--- src/rtl/idli_alu_m.sv ---
// idli_alu_m: nibble-serial 16-bit ALU.
// Consumes one 4-bit nibble of operands B and C per cycle (LS nibble first),
// produces one result nibble per cycle for the register file A write port,
// and reports {N, Z, C, V} flags one cycle after the last nibble.

module idli_alu_m (
    input  logic       i_alu_gck,
    input  logic       i_alu_rst_n,
    input  logic       i_alu_start,
    input  logic [2:0] i_alu_op,
    input  logic       i_alu_nowr,
    input  logic [3:0] i_alu_b_data,
    input  logic [3:0] i_alu_c_data,
    output logic [3:0] o_alu_a_data,
    output logic       o_alu_a_vld,
    output logic       o_alu_busy,
    output logic [1:0] o_alu_nibble,
    output logic       o_alu_done,
    output logic [3:0] o_alu_flags
);

    localparam logic [2:0] OP_ADD  = 3'd0;
    localparam logic [2:0] OP_SUB  = 3'd1;
    localparam logic [2:0] OP_AND  = 3'd2;
    localparam logic [2:0] OP_OR   = 3'd3;
    localparam logic [2:0] OP_XOR  = 3'd4;
    localparam logic [2:0] OP_ANDN = 3'd5;
    localparam logic [2:0] OP_ADC  = 3'd6;
    localparam logic [2:0] OP_SBC  = 3'd7;

    // Flag bit positions within {N, Z, C, V}
    localparam int FLAG_N = 3;
    localparam int FLAG_Z = 2;
    localparam int FLAG_C = 1;
    localparam int FLAG_V = 0;

    logic       active_q;
    logic [1:0] cnt_q;
    logic [2:0] op_q;
    logic       nowr_q;
    logic       carry_q;
    logic       zacc_q;
    logic [3:0] flags_q;
    logic       done_q;

    logic [2:0] eff_op;
    logic       eff_nowr;
    logic [1:0] eff_nib;
    logic       busy;
    logic       is_arith;
    logic       is_sub;
    logic       cin;
    logic [3:0] c_x;
    logic [4:0] sum5;
    logic [3:0] res;
    logic       zacc_nxt;
    logic       last_nib;
    logic [3:0] flags_nxt;

    // Per-nibble datapath: pick the effective op, form carry-in, compute result and next flags
    always_comb begin
        eff_op    = i_alu_start ? i_alu_op   : op_q;
        eff_nowr  = i_alu_start ? i_alu_nowr : nowr_q;
        eff_nib   = i_alu_start ? 2'd0       : cnt_q;
        busy      = i_alu_start | active_q;

        is_arith  = (eff_op == OP_ADD) || (eff_op == OP_SUB) ||
                    (eff_op == OP_ADC) || (eff_op == OP_SBC);
        is_sub    = (eff_op == OP_SUB) || (eff_op == OP_SBC);

        // flags_q is loaded on the same edge that raises done, so a start in
        // the done cycle already sees the freshly computed carry here.
        cin = carry_q;
        if (eff_nib == 2'd0) begin
            case (eff_op)
                OP_SUB:         cin = 1'b1;
                OP_ADC, OP_SBC: cin = flags_q[FLAG_C];
                default:        cin = 1'b0;
            endcase
        end

        c_x  = is_sub ? ~i_alu_c_data : i_alu_c_data;
        sum5 = {1'b0, i_alu_b_data} + {1'b0, c_x} + {4'd0, cin};

        case (eff_op)
            OP_AND:  res = i_alu_b_data & i_alu_c_data;
            OP_OR:   res = i_alu_b_data | i_alu_c_data;
            OP_XOR:  res = i_alu_b_data ^ i_alu_c_data;
            OP_ANDN: res = i_alu_b_data & ~i_alu_c_data;
            default: res = sum5[3:0];
        endcase

        zacc_nxt = ((eff_nib == 2'd0) ? 1'b1 : zacc_q) & (res == 4'd0);
        last_nib = busy && (eff_nib == 2'd3);

        flags_nxt         = 4'd0;
        flags_nxt[FLAG_N] = res[3];
        flags_nxt[FLAG_Z] = zacc_nxt;
        flags_nxt[FLAG_C] = is_arith & sum5[4];
        flags_nxt[FLAG_V] = is_arith & (i_alu_b_data[3] == c_x[3]) &
                            (res[3] != i_alu_b_data[3]);
    end

    // Sequencing, carry/zero accumulation and flag capture
    always_ff @(posedge i_alu_gck) begin
        if (!i_alu_rst_n) begin
            active_q <= 1'b0;
            cnt_q    <= 2'd0;
            op_q     <= OP_ADD;
            nowr_q   <= 1'b0;
            carry_q  <= 1'b0;
            zacc_q   <= 1'b1;
            flags_q  <= 4'd0;
            done_q   <= 1'b0;
        end else begin
            done_q <= last_nib;

            if (i_alu_start) begin
                active_q <= 1'b1;
                cnt_q    <= 2'd1;
                op_q     <= i_alu_op;
                nowr_q   <= i_alu_nowr;
            end else if (active_q) begin
                if (cnt_q == 2'd3) begin
                    active_q <= 1'b0;
                    cnt_q    <= 2'd0;
                end else begin
                    cnt_q <= cnt_q + 2'd1;
                end
            end

            if (busy) begin
                zacc_q <= zacc_nxt;
                if (is_arith) begin
                    carry_q <= sum5[4];
                end
            end

            if (last_nib) begin
                flags_q <= flags_nxt;
            end
        end
    end

    assign o_alu_a_data = busy ? res : 4'd0;
    assign o_alu_a_vld  = busy & ~eff_nowr;
    assign o_alu_busy   = busy;
    assign o_alu_nibble = eff_nib;
    assign o_alu_done   = done_q;
    assign o_alu_flags  = flags_q;

    // A new start may not land on the final nibble of a running operation
    a_no_start_at_last_nib : assert property (
        @(posedge i_alu_gck) disable iff (!i_alu_rst_n)
        !(i_alu_start && active_q && (cnt_q == 2'd3))
    );

endmodule

--- config.mk ---
export PLATFORM = asap7
export DESIGN_NAME = idli_alu_m
export DESIGN_NICKNAME = d
export VERILOG_FILES = /design/src/rtl/idli_alu_m.sv
export SDC_FILE = /design/constraint.sdc
export NUM_CORES = 1
export LEC_CHECK = 0
export ABC_AREA = 1
export CAP_MARGIN = 20
export CORE_ASPECT_RATIO = 1.1
export CORE_MARGIN = 0.5
export CORE_UTILIZATION = 43
export CORNER = WC
export CTS_BUF_LIST = BUFx4_ASAP7_75t_R
export CTS_CLUSTER_DIAMETER = 50
export DETAILED_ROUTE_END_ITERATION = 16
export DONT_BUFFER_PORTS = 1
export HOLD_SLACK_MARGIN = 8.0
export PLACE_DENSITY = 0.67
export SETUP_SLACK_MARGIN = 20.0
export SLEW_MARGIN = 20
export SYNTH_ARGS = -nofsm -noshare
export SYNTH_HDL_FRONTEND = slang
export SYNTH_SLANG_ARGS = --single-unit
--- constraint.sdc ---
# times in ps, capacitances in fF
create_clock -name i_alu_gck -period 1022 [get_ports i_alu_gck]
set_input_delay 102.2 -clock i_alu_gck [delete_from_list [all_inputs] [get_ports i_alu_gck]]
set_output_delay 102.2 -clock i_alu_gck [all_outputs]
set_load 5 [all_outputs]
Word level (Yosys, flattened, before mapping)
Cells that the tools add are included.

Register bits: 14. Bits of input ports: 15.

Bitwise logic cells: 13. Muxes and demuxes: 15. Add/subtract/negate cells: 3. Reductions and logical operators: 12. Equality and inequality tests: 11.

Operators by type and width (number): $pmux 4 s4 (1); $eq 3x3->1 const B (4); $and 4x4->4 (2); $mux 1 (8); $mux 4 (2); $eq 3x2->1 const B (2); $add 4x4->5 (1); $add 5x1->5 (1); $and 1x1->1 (5); $eq 2x2->1 const B (2); $logic_not 4->1 (1); $logic_or 1x1->1 (4); $mux 2 (2); $not 4->4 (1); $or 4x4->4 (1); $reduce_or 2->1 (2); $xor 4x4->4 (1); $eq 3x1->1 const B (1); $logic_not 3->1 (1); $mux 3 (1); $add 2x1->2 const B (1); $logic_not 2->1 (1); $not 1->1 (2); $pmux 1 s2 (1); 6 further kinds (6).

Depth between registers and ports, before layout
Gate-level depths: netlist of run 1.

Depth in word-level cells: 9. Mapped depth: 19. Mapped depth without buffers: 17.

Least setup slack after synthesis of run 1
No wires, ideal clock.

Path kind: in2out. Start: in i_alu_start. End: out o_alu_a_data[3]. Required time: 919.8 ps. Path slack: 225.6 ps. Data arrival time: 694.2 ps. Stages on the path: 14. Cells stage by stage: BUFx12f > OAI21x1 > OAI21x1 > NAND2x2 > XOR2x2 > FAx1 > INVx1 > MAJx2 > OAI21x1 > FAx1 > OR3x1 > OAI21x1 > NOR2x2 > NOR2x1.

Longest elaborated chain between the ends: 8. Elaborated cells on any way between the ends: 20. Classes of those cells: add/sub: 2; eq/ne: 7; mux: 7; bitwise: 1; reduce/logical: 3.

RTL lines: from (decl) (RTL line 9) `input logic i_alu_start,`; $mux 3; $eq 3x1->1, or another cell as far along (RTL line 69, 75); $logic_or 1x1->1 or $reduce_or 2->1 (tied branches) (RTL line 69, 75); $mux 4 or $pmux 1 s2 (tied branches) (RTL line 82, 75); $add 4x4->5 or $mux 1 (tied branches) (RTL line 83, 74); $add 5x1->5 (RTL line 83) `sum5 = {1'b0, i_alu_b_data} + {1'b0, c_x} + {4'd0, cin};`; $pmux 4 s4 (RTL line 85) `case (eff_op)`; $mux 4 * (RTL line 145) `assign o_alu_a_data = busy ? res : 4'd0;`; to (decl) (RTL line 14) `output logic [3:0] o_alu_a_data,`.

Mark *: on every way between the ends. The rest lies on a longest branch, timed or not.

Worst setup path after layout of run 1
Start: reg op_q[2]. End: out o_alu_a_data[3].

Longest elaborated chain between the ends: 8. Elaborated cells on any way between the ends: 17. Classes of those cells: add/sub: 2; eq/ne: 7; mux: 6; reduce/logical: 2.

RTL lines: from (decl) (RTL line 39) `logic [2:0] op_q;`; from (signal assigned) (RTL line 121) `op_q <= i_alu_op;`; $mux 3 *; $eq 3x1->1, or another cell as far along (RTL line 69, 75); $logic_or 1x1->1 or $reduce_or 2->1 (tied branches) (RTL line 69, 75); $mux 4 or $pmux 1 s2 (tied branches) (RTL line 82, 75); $add 4x4->5 or $mux 1 (tied branches) (RTL line 83, 74); $add 5x1->5 (RTL line 83); $pmux 4 s4 * (RTL line 85); $mux 4 * (RTL line 145).

Marks and branches as above.

==> impl_results.md, run 1 <==
- Clock Latency Late Sink: 70 ps
- Largest net degree at the start of global routing: 20
- Hold slack: 30.05 ps
- Startpoint Class: flip-flop
- Drt pass-1 iters: 2
- Hpwl dp: 287.4 um
- Vias in the first global route: 1347
- Syn nets: about 190
- CTS clock-pin slew for the worst setup and hold paths: 27 ps
- H-tree Lvls: 1
- Residual DRC: 0
- TritonCTS Buffers: 3
- Ys Warns: 1
- Max-Cap Viols: 0
- Netlist cell types: 27
- Clk sinks: 14
- Post-CTS setup buffers: 0
- Worst-case clock buffer depth: 2
- Worst setup margin: 149.1 ps
- Max frequency: around 1.1 GHz
- Hold Crit Endpoint: cnt_q[0]
- Yosys top cell area share: 19.65%
- Via density: 6.090
- Layout Nets: between 150 and 200
- Mapped Avg Cell Area: 0.1215 um2
- Hold_buf cts: 0
- Worst Tran Pin Value: around 150 ps
- Clock period minus final worst setup slack: a little under 900 ps
- Ports: 28
- CP Max Fanout: 7
- RR Endpoint: zacc_q
- DR vias: about 1400
- Chip width: ~7.6 um
- Final Instance Count excl. Fillers: around 220
- Slew Viols, Final: 0
- Leakage: ~210 nW
- # setup viols final: 0
- Detailed Route WL: approximately 330 um
- Final instance area: about 22 um2
- Setup WS pre-CTS: 221.4 ps
- Post-synth top area cell: DFFHQNx1
- Synth area leaders: DFFHQNx1, NOR2x1, OAI21x1
- Setup_tns: 0 ps
- Final worst-path cycle share: 85.41%
- Reg2reg start: op_q[2]
- Share of post-route cells with drive strength above 1: 21.05%
- DR WL/cell: 1.489 um
- Yosys reg bits: 14
- Most used DFF post-synth: DFFHQNx1
- RSZ-0062 raised after global routing: no
- List of most frequent post-synthesis cells: INVx1, NOR2x1, OAI21x1, AOI21x1, DFFHQNx1
- Die area: 63.23 um2
- Starting Density: between 40% and 50%
- Placement Cell Area: around 22 um2
- Clock skew: 3.446 ps
- Area Overhead vs Synth: 5.897%
- Cell Area, Synth: a little over 20 um2
- Crit path DAT: about 770 ps
- Ys async rst share: 0%
- # port buffers: 0
- CTS tree: done
- GRT Residual Overflow: 0
- Core ar.: about 46 um2
- Hold Path Origin: i_alu_rst_n
- Sequential element share of the synthesized area: just under 20%
- PwrDens: roughly 2000 nW/um2
- Post-Route Utilization: 47.97%
- CP Class: reg2out
- Mapped Cells: between 150 and 200
- GRT Total Usage: 7.130%
- Clk root buf: BUFx4
- Reg2Reg Depth: 16
- Die Span Y: 8.290 um
- Routed wl M3: about 160 um
- Hold WC Path Type: in2reg
- # diodes: 0
- M4 wire len: ~26 um
- Relative slew slack: a little over half
- Final ANT Viol Nets: 0
- Hold Fails Final Rpt: 0
- Worst hold path depth: 1
- Placed cell count: between 200 and 250
- M2 WL: 129 um
- Status: complete, no violations
- First-pass GRT wire length: approximately 600 um
- VDD IR max: around 0.00040 V
- GP Congestion: 0.5117
- Crit. End Element: primary output
- # resized after CTS: 0
- Critical Path RT: 920 ps
- Reg2Reg Setup Slack: around 270 ps
- Overall power: 0.04312 mW
- Iter 0 DRT Violations: 6
- Rows: 26
## power by group
part	switching [mW]	leakage, nW	total, mW	internal, mW
clock	0.00388	4.95	0.00803	0.00414
sequential	0.000487	38.0	0.0141	0.0135
combinational	0.0132	170	0.0210	0.00770
total	0.0175	212	0.0431	0.0254
## worst max path at each step
stage	startpoint	endpoint	slack, ps	depth (start not counted)
final	op_q[2]	o_alu_a_data[3]	149	13
after global routing	op_q[2]	o_alu_a_data[3]	123	13
after global placement	i_alu_start	o_alu_a_data[3]	234	13
after detailed placement	i_alu_start	o_alu_a_data[3]	221	13
after CTS	op_q[2]	o_alu_a_data[3]	148	13
after floorplan	i_alu_start	o_alu_a_data[3]	226	14
## cells in the final DEF, fill, tap and decap left out, types with 2 or more instances in the layout
cell / Yosys / routed
NAND3x1: 5 / 5
NOR2x2: 7 / 7
DFFHQNx1: 14 / 14
XOR2x2: 8 / 8
NAND2x1: 10 / 10
NAND2x2: 4 / 4
AND2x2: 7 / 7
NOR2x1: 24 / 24
BUFx4: 0 / 3
OR3x1: 3 / 3
FAx1: 3 / 3
AOI21x1: 16 / 16
INVx1: 24 / 24
OAI21x1: 17 / 17
AO21x1: 9 / 9
AND3x1: 3 / 3
OA21x2: 2 / 2
AO22x1: 2 / 2
NOR3x1: 3 / 3
## state kept, by name (all words and copies together) (netlist names)
signal       flops
op_q             3
o_alu_flags      4
o_alu_done       1
carry_q          1
cnt_q            2
active_q         1
nowr_q           1
zacc_q           1
## kinds of logic after synthesis
| kind of cell | synth area share, % |
|---|---|
| DFF | 19.65 |
| AOI/OAI and AO/OA | 26.11 |
| xor gates and xnor gates | 6.175 |
| buffers and inverters | 8.211 |
| and+or+nand+nor | 36.28 |
| adders and majority gates | 3.579 |
## final cells by class
cell class / count / area [um2]
fillers: 255 / 23.87
inverters: 25 / 1.108
flip-flops and latches: 14 / 4.082
clock buffers: 3 / 0.3062
well taps: 52 / 1.516
multi-input cells: 129 / 14.99
## critical path, stage by stage, from the launching register on
cell and delay (ps):
DFFHQNx1 92, OAI21x1 79, OAI21x1 65, NAND2x2 44, XOR2x2 52, FAx1 34
INVx1 36, MAJx2 49, OAI21x1 23, FAx1 63, OR3x1 53, OAI21x1 19
NOR2x2 35, NOR2x1 51
## layer usage
metal	vias to the layer above	share of wire, %	track usage, %
M6	0	0	0
M4	15	7.8	2.324
M2	736	39	15.69
M1	547	-	-
M7	-	0	0
M3	60	49	14.59
M5	0	3.3	1.884
Note: power is estimated with default switching activity, not from simulation.
==> inputs of run 2 (changes only) <==
==> constraint.sdc (replaced) <==
# times in ps, capacitances in fF
create_clock -name i_alu_gck -period 840 [get_ports i_alu_gck]
set_input_delay 84 -clock i_alu_gck [delete_from_list [all_inputs] [get_ports i_alu_gck]]
set_output_delay 84 -clock i_alu_gck [all_outputs]
set_load 5 [all_outputs]
==> impl_results.md, run 2 (synthesized netlist as in run 1, its figures left out) <==
- Clock period minus final worst setup slack: between 700 and 800 ps
- Crit. End Element: primary output
- Worst setup margin: 57.45 ps
- CTS tree: done
- RSZ-0062 raised after global routing: no
- Critical Path RT: around 760 ps
- Rows: 26
- First-pass GRT wire length: just under 600 um
- Share of post-route cells with drive strength above 1: about a quarter
- Clock Latency Late Sink: just over 70 ps
- Final worst-path cycle share: between 90% and 100%
- Hpwl dp: roughly 300 um
- Commonest non-fill, non-tap cell in the layout: INVx1
- Status: complete, no violations
- Core ar.: around 46 um2
- Clk root buf: BUFx4
- Clk sinks: 14
- # fillers: between 200 and 250
- Via density: about 6
- Residual DRC: 0
- Largest net degree at the start of global routing: 20
- Commonest non-fill, non-tap cells in the layout: INVx1, NOR2x1, OAI21x1, AOI21x1, DFFHQNx1
- Multi-input gate area: around 15 um2
- GP Congestion: around 0.5
- GRT Total Usage: between 7 and 8%
- Register area: roughly 4 um2
- Area Overhead vs Synth: 9.897%
- Iter 0 DRT Violations: 4
- # port buffers: 0
- Chip width: between 7 and 8 um
- Drt pass-1 iters: 2
- Slew Viols, Final: 0
- Die Span Y: about 8.3 um
- TritonCTS Buffers: 3
- Layout Nets: 200
- CP Class: reg2out
- VDD IR max: 0.0004890 V
- PwrDens: about 2400 nW/um2
- Final Instance Count excl. Fillers: 233
- # diodes: 0
- Placed cell count: about 220
- Max frequency: about 1.3 GHz
- Die area: 63.23 um2
- Clock skew: about 2.7 ps
- Setup_tns: 0 ps
- Relative slew slack: 50.24%
- GRT Residual Overflow: 0
- Vias in the first global route: 1379
- Worst Tran Pin Value: around 160 ps
- Max FFs per register: 4
- Max-Cap Viols: 0
- Starting Density: a little under half
- Startpoint Class: flip-flop
- Final ANT Viol Nets: 0
- Detailed Route WL: approximately 340 um
- Leakage: around 220 nW
- Ports: 28
- CP Max Fanout: 6
- DR WL/cell: roughly 1.4 um
- Worst-case clock buffer depth: 2
- Hold WC Path Type: in2reg
- # setup viols final: 0
- H-tree Lvls: 1
- DR vias: 1365
- Crit path DAT: roughly 700 ps
- Setup WS pre-CTS: 83.55 ps
- Hold Fails Final Rpt: 0
- CTS clock-pin slew for the worst setup and hold paths: 29 ps
==> run 2: cell count changes in the layout (fill, tap and decap cells not counted) <==
| cell | change |
|---|---|
| NOR2x2 | +2 |
| BUFx2 | +9 |
| NOR2x1 | -2 |
| INVx2 | +1 |
==> run 2: critical path, stage by stage (launching register included) <==
cell and delay, ps:
DFFHQNx1 91, NOR2x1 33, NOR2x2 36, OAI21x1 35
NAND2x2 39, XOR2x2 51, FAx1 34, INVx1 27
MAJx2 46, OAI21x1 24, FAx1 61, OR3x1 53
OAI21x1 19, NOR2x2 38, NOR2x2 36
==> run 2: power breakdown <==
group          switching, mW  internal [mW]  total, mW
sequential          0.000609         0.0164     0.0171
clock                0.00524        0.00527     0.0105
combinational         0.0163         0.0103     0.0268
total                 0.0222         0.0320     0.0544
==> run 2: per-stage QoR <==
step / hold WS, ps / power (mW) / cell area (um2) / util, %
floorplan: 88.91 / 0.04260 / 20.78 / -
detailed placement: 89.84 / 0.04343 / 21.77 / 47.46
global route: 9.140 / 0.05640 / 22.83 / 49.78
CTS: 11.07 / 0.05386 / 22.32 / 48.67
finish: 11.15 / 0.05440 / 22.83 / 49.78
global placement: 89.44 / 0.04318 / 21.77 / 47.46
==> run 2: final timing paths <==
kind,from,endpoint,slack [ps],depth (start not counted)
min reg2reg,o_alu_flags[0],o_alu_flags[0],99,2
max reg2reg,op_q[2],zacc_q,145,17
max,op_q[0],o_alu_a_data[3],57,14
min,i_alu_rst_n,o_alu_done,11,1
==> run 2: layout make-up <==
type	instances	area share [%]
multi-input combinational	129	66.16
tap	52	6.641
timing repair buffer	9	2.874
clock inverter	1	0.2554
inverter	25	4.853
sequential	14	17.88
clock buffer	3	1.341
==> run 2: timing repair <==
item                                    4_1_cts  5_1_grt
endpoints found under the setup margin        1        1
hold buffers                                  0        0
setup buffers                                 1        7
pin swaps                                     1        2
gates resized for setup                       2        0
==> run 2: routing by layer <==
metal / vias up / GRT usage (%) / wire length [um]
M3: 59 / 15.46 / 168
M6: 0 / 0 / 0
M5: 0 / 2.303 / 12
M1: 566 / - / -
M2: 727 / 14.51 / 123
M7: - / 0 / 0
M4: 13 / 2.324 / 31
==> inputs of run 3 (changes only) <==
--- a/config.mk
+++ b/config.mk
@@ -8,7 +8,6 @@
 export ABC_AREA = 1
 export CAP_MARGIN = 20
 export CORE_ASPECT_RATIO = 1.1
-export CORE_MARGIN = 0.5
 export CORE_UTILIZATION = 43
 export CORNER = WC
 export CTS_BUF_LIST = BUFx4_ASAP7_75t_R
@@ -17,6 +16,7 @@
 export DONT_BUFFER_PORTS = 1
 export HOLD_SLACK_MARGIN = 8.0
 export PLACE_DENSITY = 0.67
+export REMOVE_ABC_BUFFERS = 1
 export SETUP_SLACK_MARGIN = 20.0
 export SLEW_MARGIN = 20
 export SYNTH_ARGS = -nofsm -noshare
==> constraint.sdc (replaced) <==
# times in ps, capacitances in fF
create_clock -name i_alu_gck -period 840 [get_ports i_alu_gck]
set_input_delay 168 -clock i_alu_gck [delete_from_list [all_inputs] [get_ports i_alu_gck]]
set_output_delay 168 -clock i_alu_gck [all_outputs]
set_load 5 [all_outputs]
==> impl_results.md, run 3 (synthesized netlist as in run 1, its figures left out) <==
- M4 wire len: approximately 37 um
- GRT Residual Overflow: 0
- Ports: 28
- Clock Latency Late Sink: between 70 and 80 ps
- Relative slew slack: between 40% and 50%
- # fillers: ~260
- Hold Fails Final Rpt: 0
- Max frequency: around 1.2 GHz
- H-tree Lvls: 1
- Clk root buf: BUFx4
- Setup_tns: 0 ps
- Leakage: around 240 nW
- # port buffers: 0
- Vias in the first global route: 1404
- Die Span Y: approximately 9.3 um
- Hold WC Path Type: in2reg
- GRT Total Usage: ~6.1%
- Die area: 80.14 um2
- Detailed Route WL: ~370 um
- Status: complete, no violations
- Max FFs per register: 4
- Clk sinks: 14
- First-pass GRT wire length: 643 um
- Iter 0 DRT Violations: 21
- Share of post-route cells with drive strength above 1: between 30% and 40%
- Reg2Reg Depth: 18
- Overall power: 0.05555 mW
- Largest net degree at the start of global routing: 20
- VDD IR max: approximately 0.00043 V
- M2 WL: approximately 120 um
- DR WL/cell: between 1.5 and 2 um
- DR vias: about 1400
- Routed wl M3: approximately 190 um
- PwrDens: ~2400 nW/um2
- Slew Viols, Final: 0
- Worst hold path depth: 1
- CTS tree: done
- Hpwl dp: approximately 320 um
- # diodes: 0
- Commonest non-fill, non-tap cells in the layout: INVx1, NOR2x1, BUFx2, OAI21x1, AOI21x1
- Clock period minus final worst setup slack: 807.6 ps
- CTS clock-pin slew for the worst setup and hold paths: 28 ps
- Worst Tran Pin Value: 166.5 ps
- Residual DRC: 0
- Via density: a little under 6
- # setup viols final: 0
- Startpoint Class: primary input
- CP Max Fanout: 19
- Worst-case clock buffer depth: 2
- Drt pass-1 iters: 2
- Final ANT Viol Nets: 0
- Crit path DAT: 640 ps
- GP Congestion: around 0.52
- Hold_buf cts: 0
- Hold slack: between 90 and 100 ps
- Critical Path RT: 672 ps
- Crit. End Element: primary output
- Starting Density: between 40 and 50%
- CP Class: in2out
- TritonCTS Buffers: 3
- Core ar.: roughly 46 um2
- Chip width: 8.627 um
- RSZ-0062 raised after global routing: yes
- Clock skew: approximately 3 ps
- Max-Cap Viols: 0
- Area Overhead vs Synth: 13.48%
- Rows: 26
- Layout Nets: 210
- Commonest non-fill, non-tap cell in the layout: INVx1
- Final worst-path cycle share: a little under 100%
[run 3: cell types whose count changed in the layout (fill, tap and decap cells not counted)]
cell   delta
BUFx2     +9
BUFx3     +1
[run 3: repair_timing]
action | 4_1_cts | 5_1_grt
endpoints found under the setup margin | 1 | 1
resized for setup | 2 | 0
setup buffers | 5 | 0
pin swaps | 8 | 6
[run 3: layer usage]
layer	vias to the layer above	part of all wire (%)	global-route usage, %
M7	-	0	0
M2	763	33	11.36
M1	586	-	-
M5	0	4.6	2.290
M3	79	52	13.47
M6	0	0	0
M4	18	9.9	2.314
[run 3: path summary, 6_finish.rpt]
path | start | slack, ps | to
worst max-delay path | i_alu_start | 32 | o_alu_a_data[3]
worst min-delay path | i_alu_rst_n | 96 | cnt_q[0]
worst max register to register | op_q[1] | 150 | zacc_q
worst min register to register | o_alu_flags[1] | 98 | o_alu_flags[1]
[run 3: through the flow]
| stage | cell area [um2] | util, % | instances | worst slack, ps |
|---|---|---|---|---|
| 2_1_floorplan | 20.18 | - | 168 | -58.55 |
| 3_3_place_gp | 22.72 | 49.12 | 234 | 10.21 |
| 3_5_place_dp | 22.72 | 49.12 | 234 | -2.988 |
| 4_1_cts | 23.58 | 50.98 | 243 | 25.09 |
| 5_1_grt | 23.58 | 50.98 | 243 | 10.99 |
| 6_report | 23.58 | 50.98 | 243 | 32.37 |
[run 3: final cells by class]
class	instances	area, um2	area share, %
Clock buffer	3	0.3062	1.299
Timing Repair Buffer	19	1.400	5.937
Tap cell	52	1.516	6.432
Clock inverter	1	0.05832	0.2474
Inverter	25	1.108	4.700
Sequential cell	14	4.082	17.32
Multi-Input combinational cell	129	15.10	64.07
[run 3: worst max-delay path, stage by stage]
cell	delay [ps]
AND2x2	33
NOR2x2	22
OAI21x1	25
NAND2x2	27
XOR2x2	46
FAx1	33
INVx1	25
MAJx2	43
OAI21x1	24
FAx1	61
OR3x1	54
OAI21x1	19
NOR2x2	25
NOR2x2	30
[run 3: where the power goes]
part / switching (mW) / total (mW) / internal [mW]
Combinational: 0.0168 / 0.0282 / 0.0112
Clock: 0.00502 / 0.0103 / 0.00526
Sequential: 0.000589 / 0.0171 / 0.0164
Total: 0.0224 / 0.0556 / 0.0329
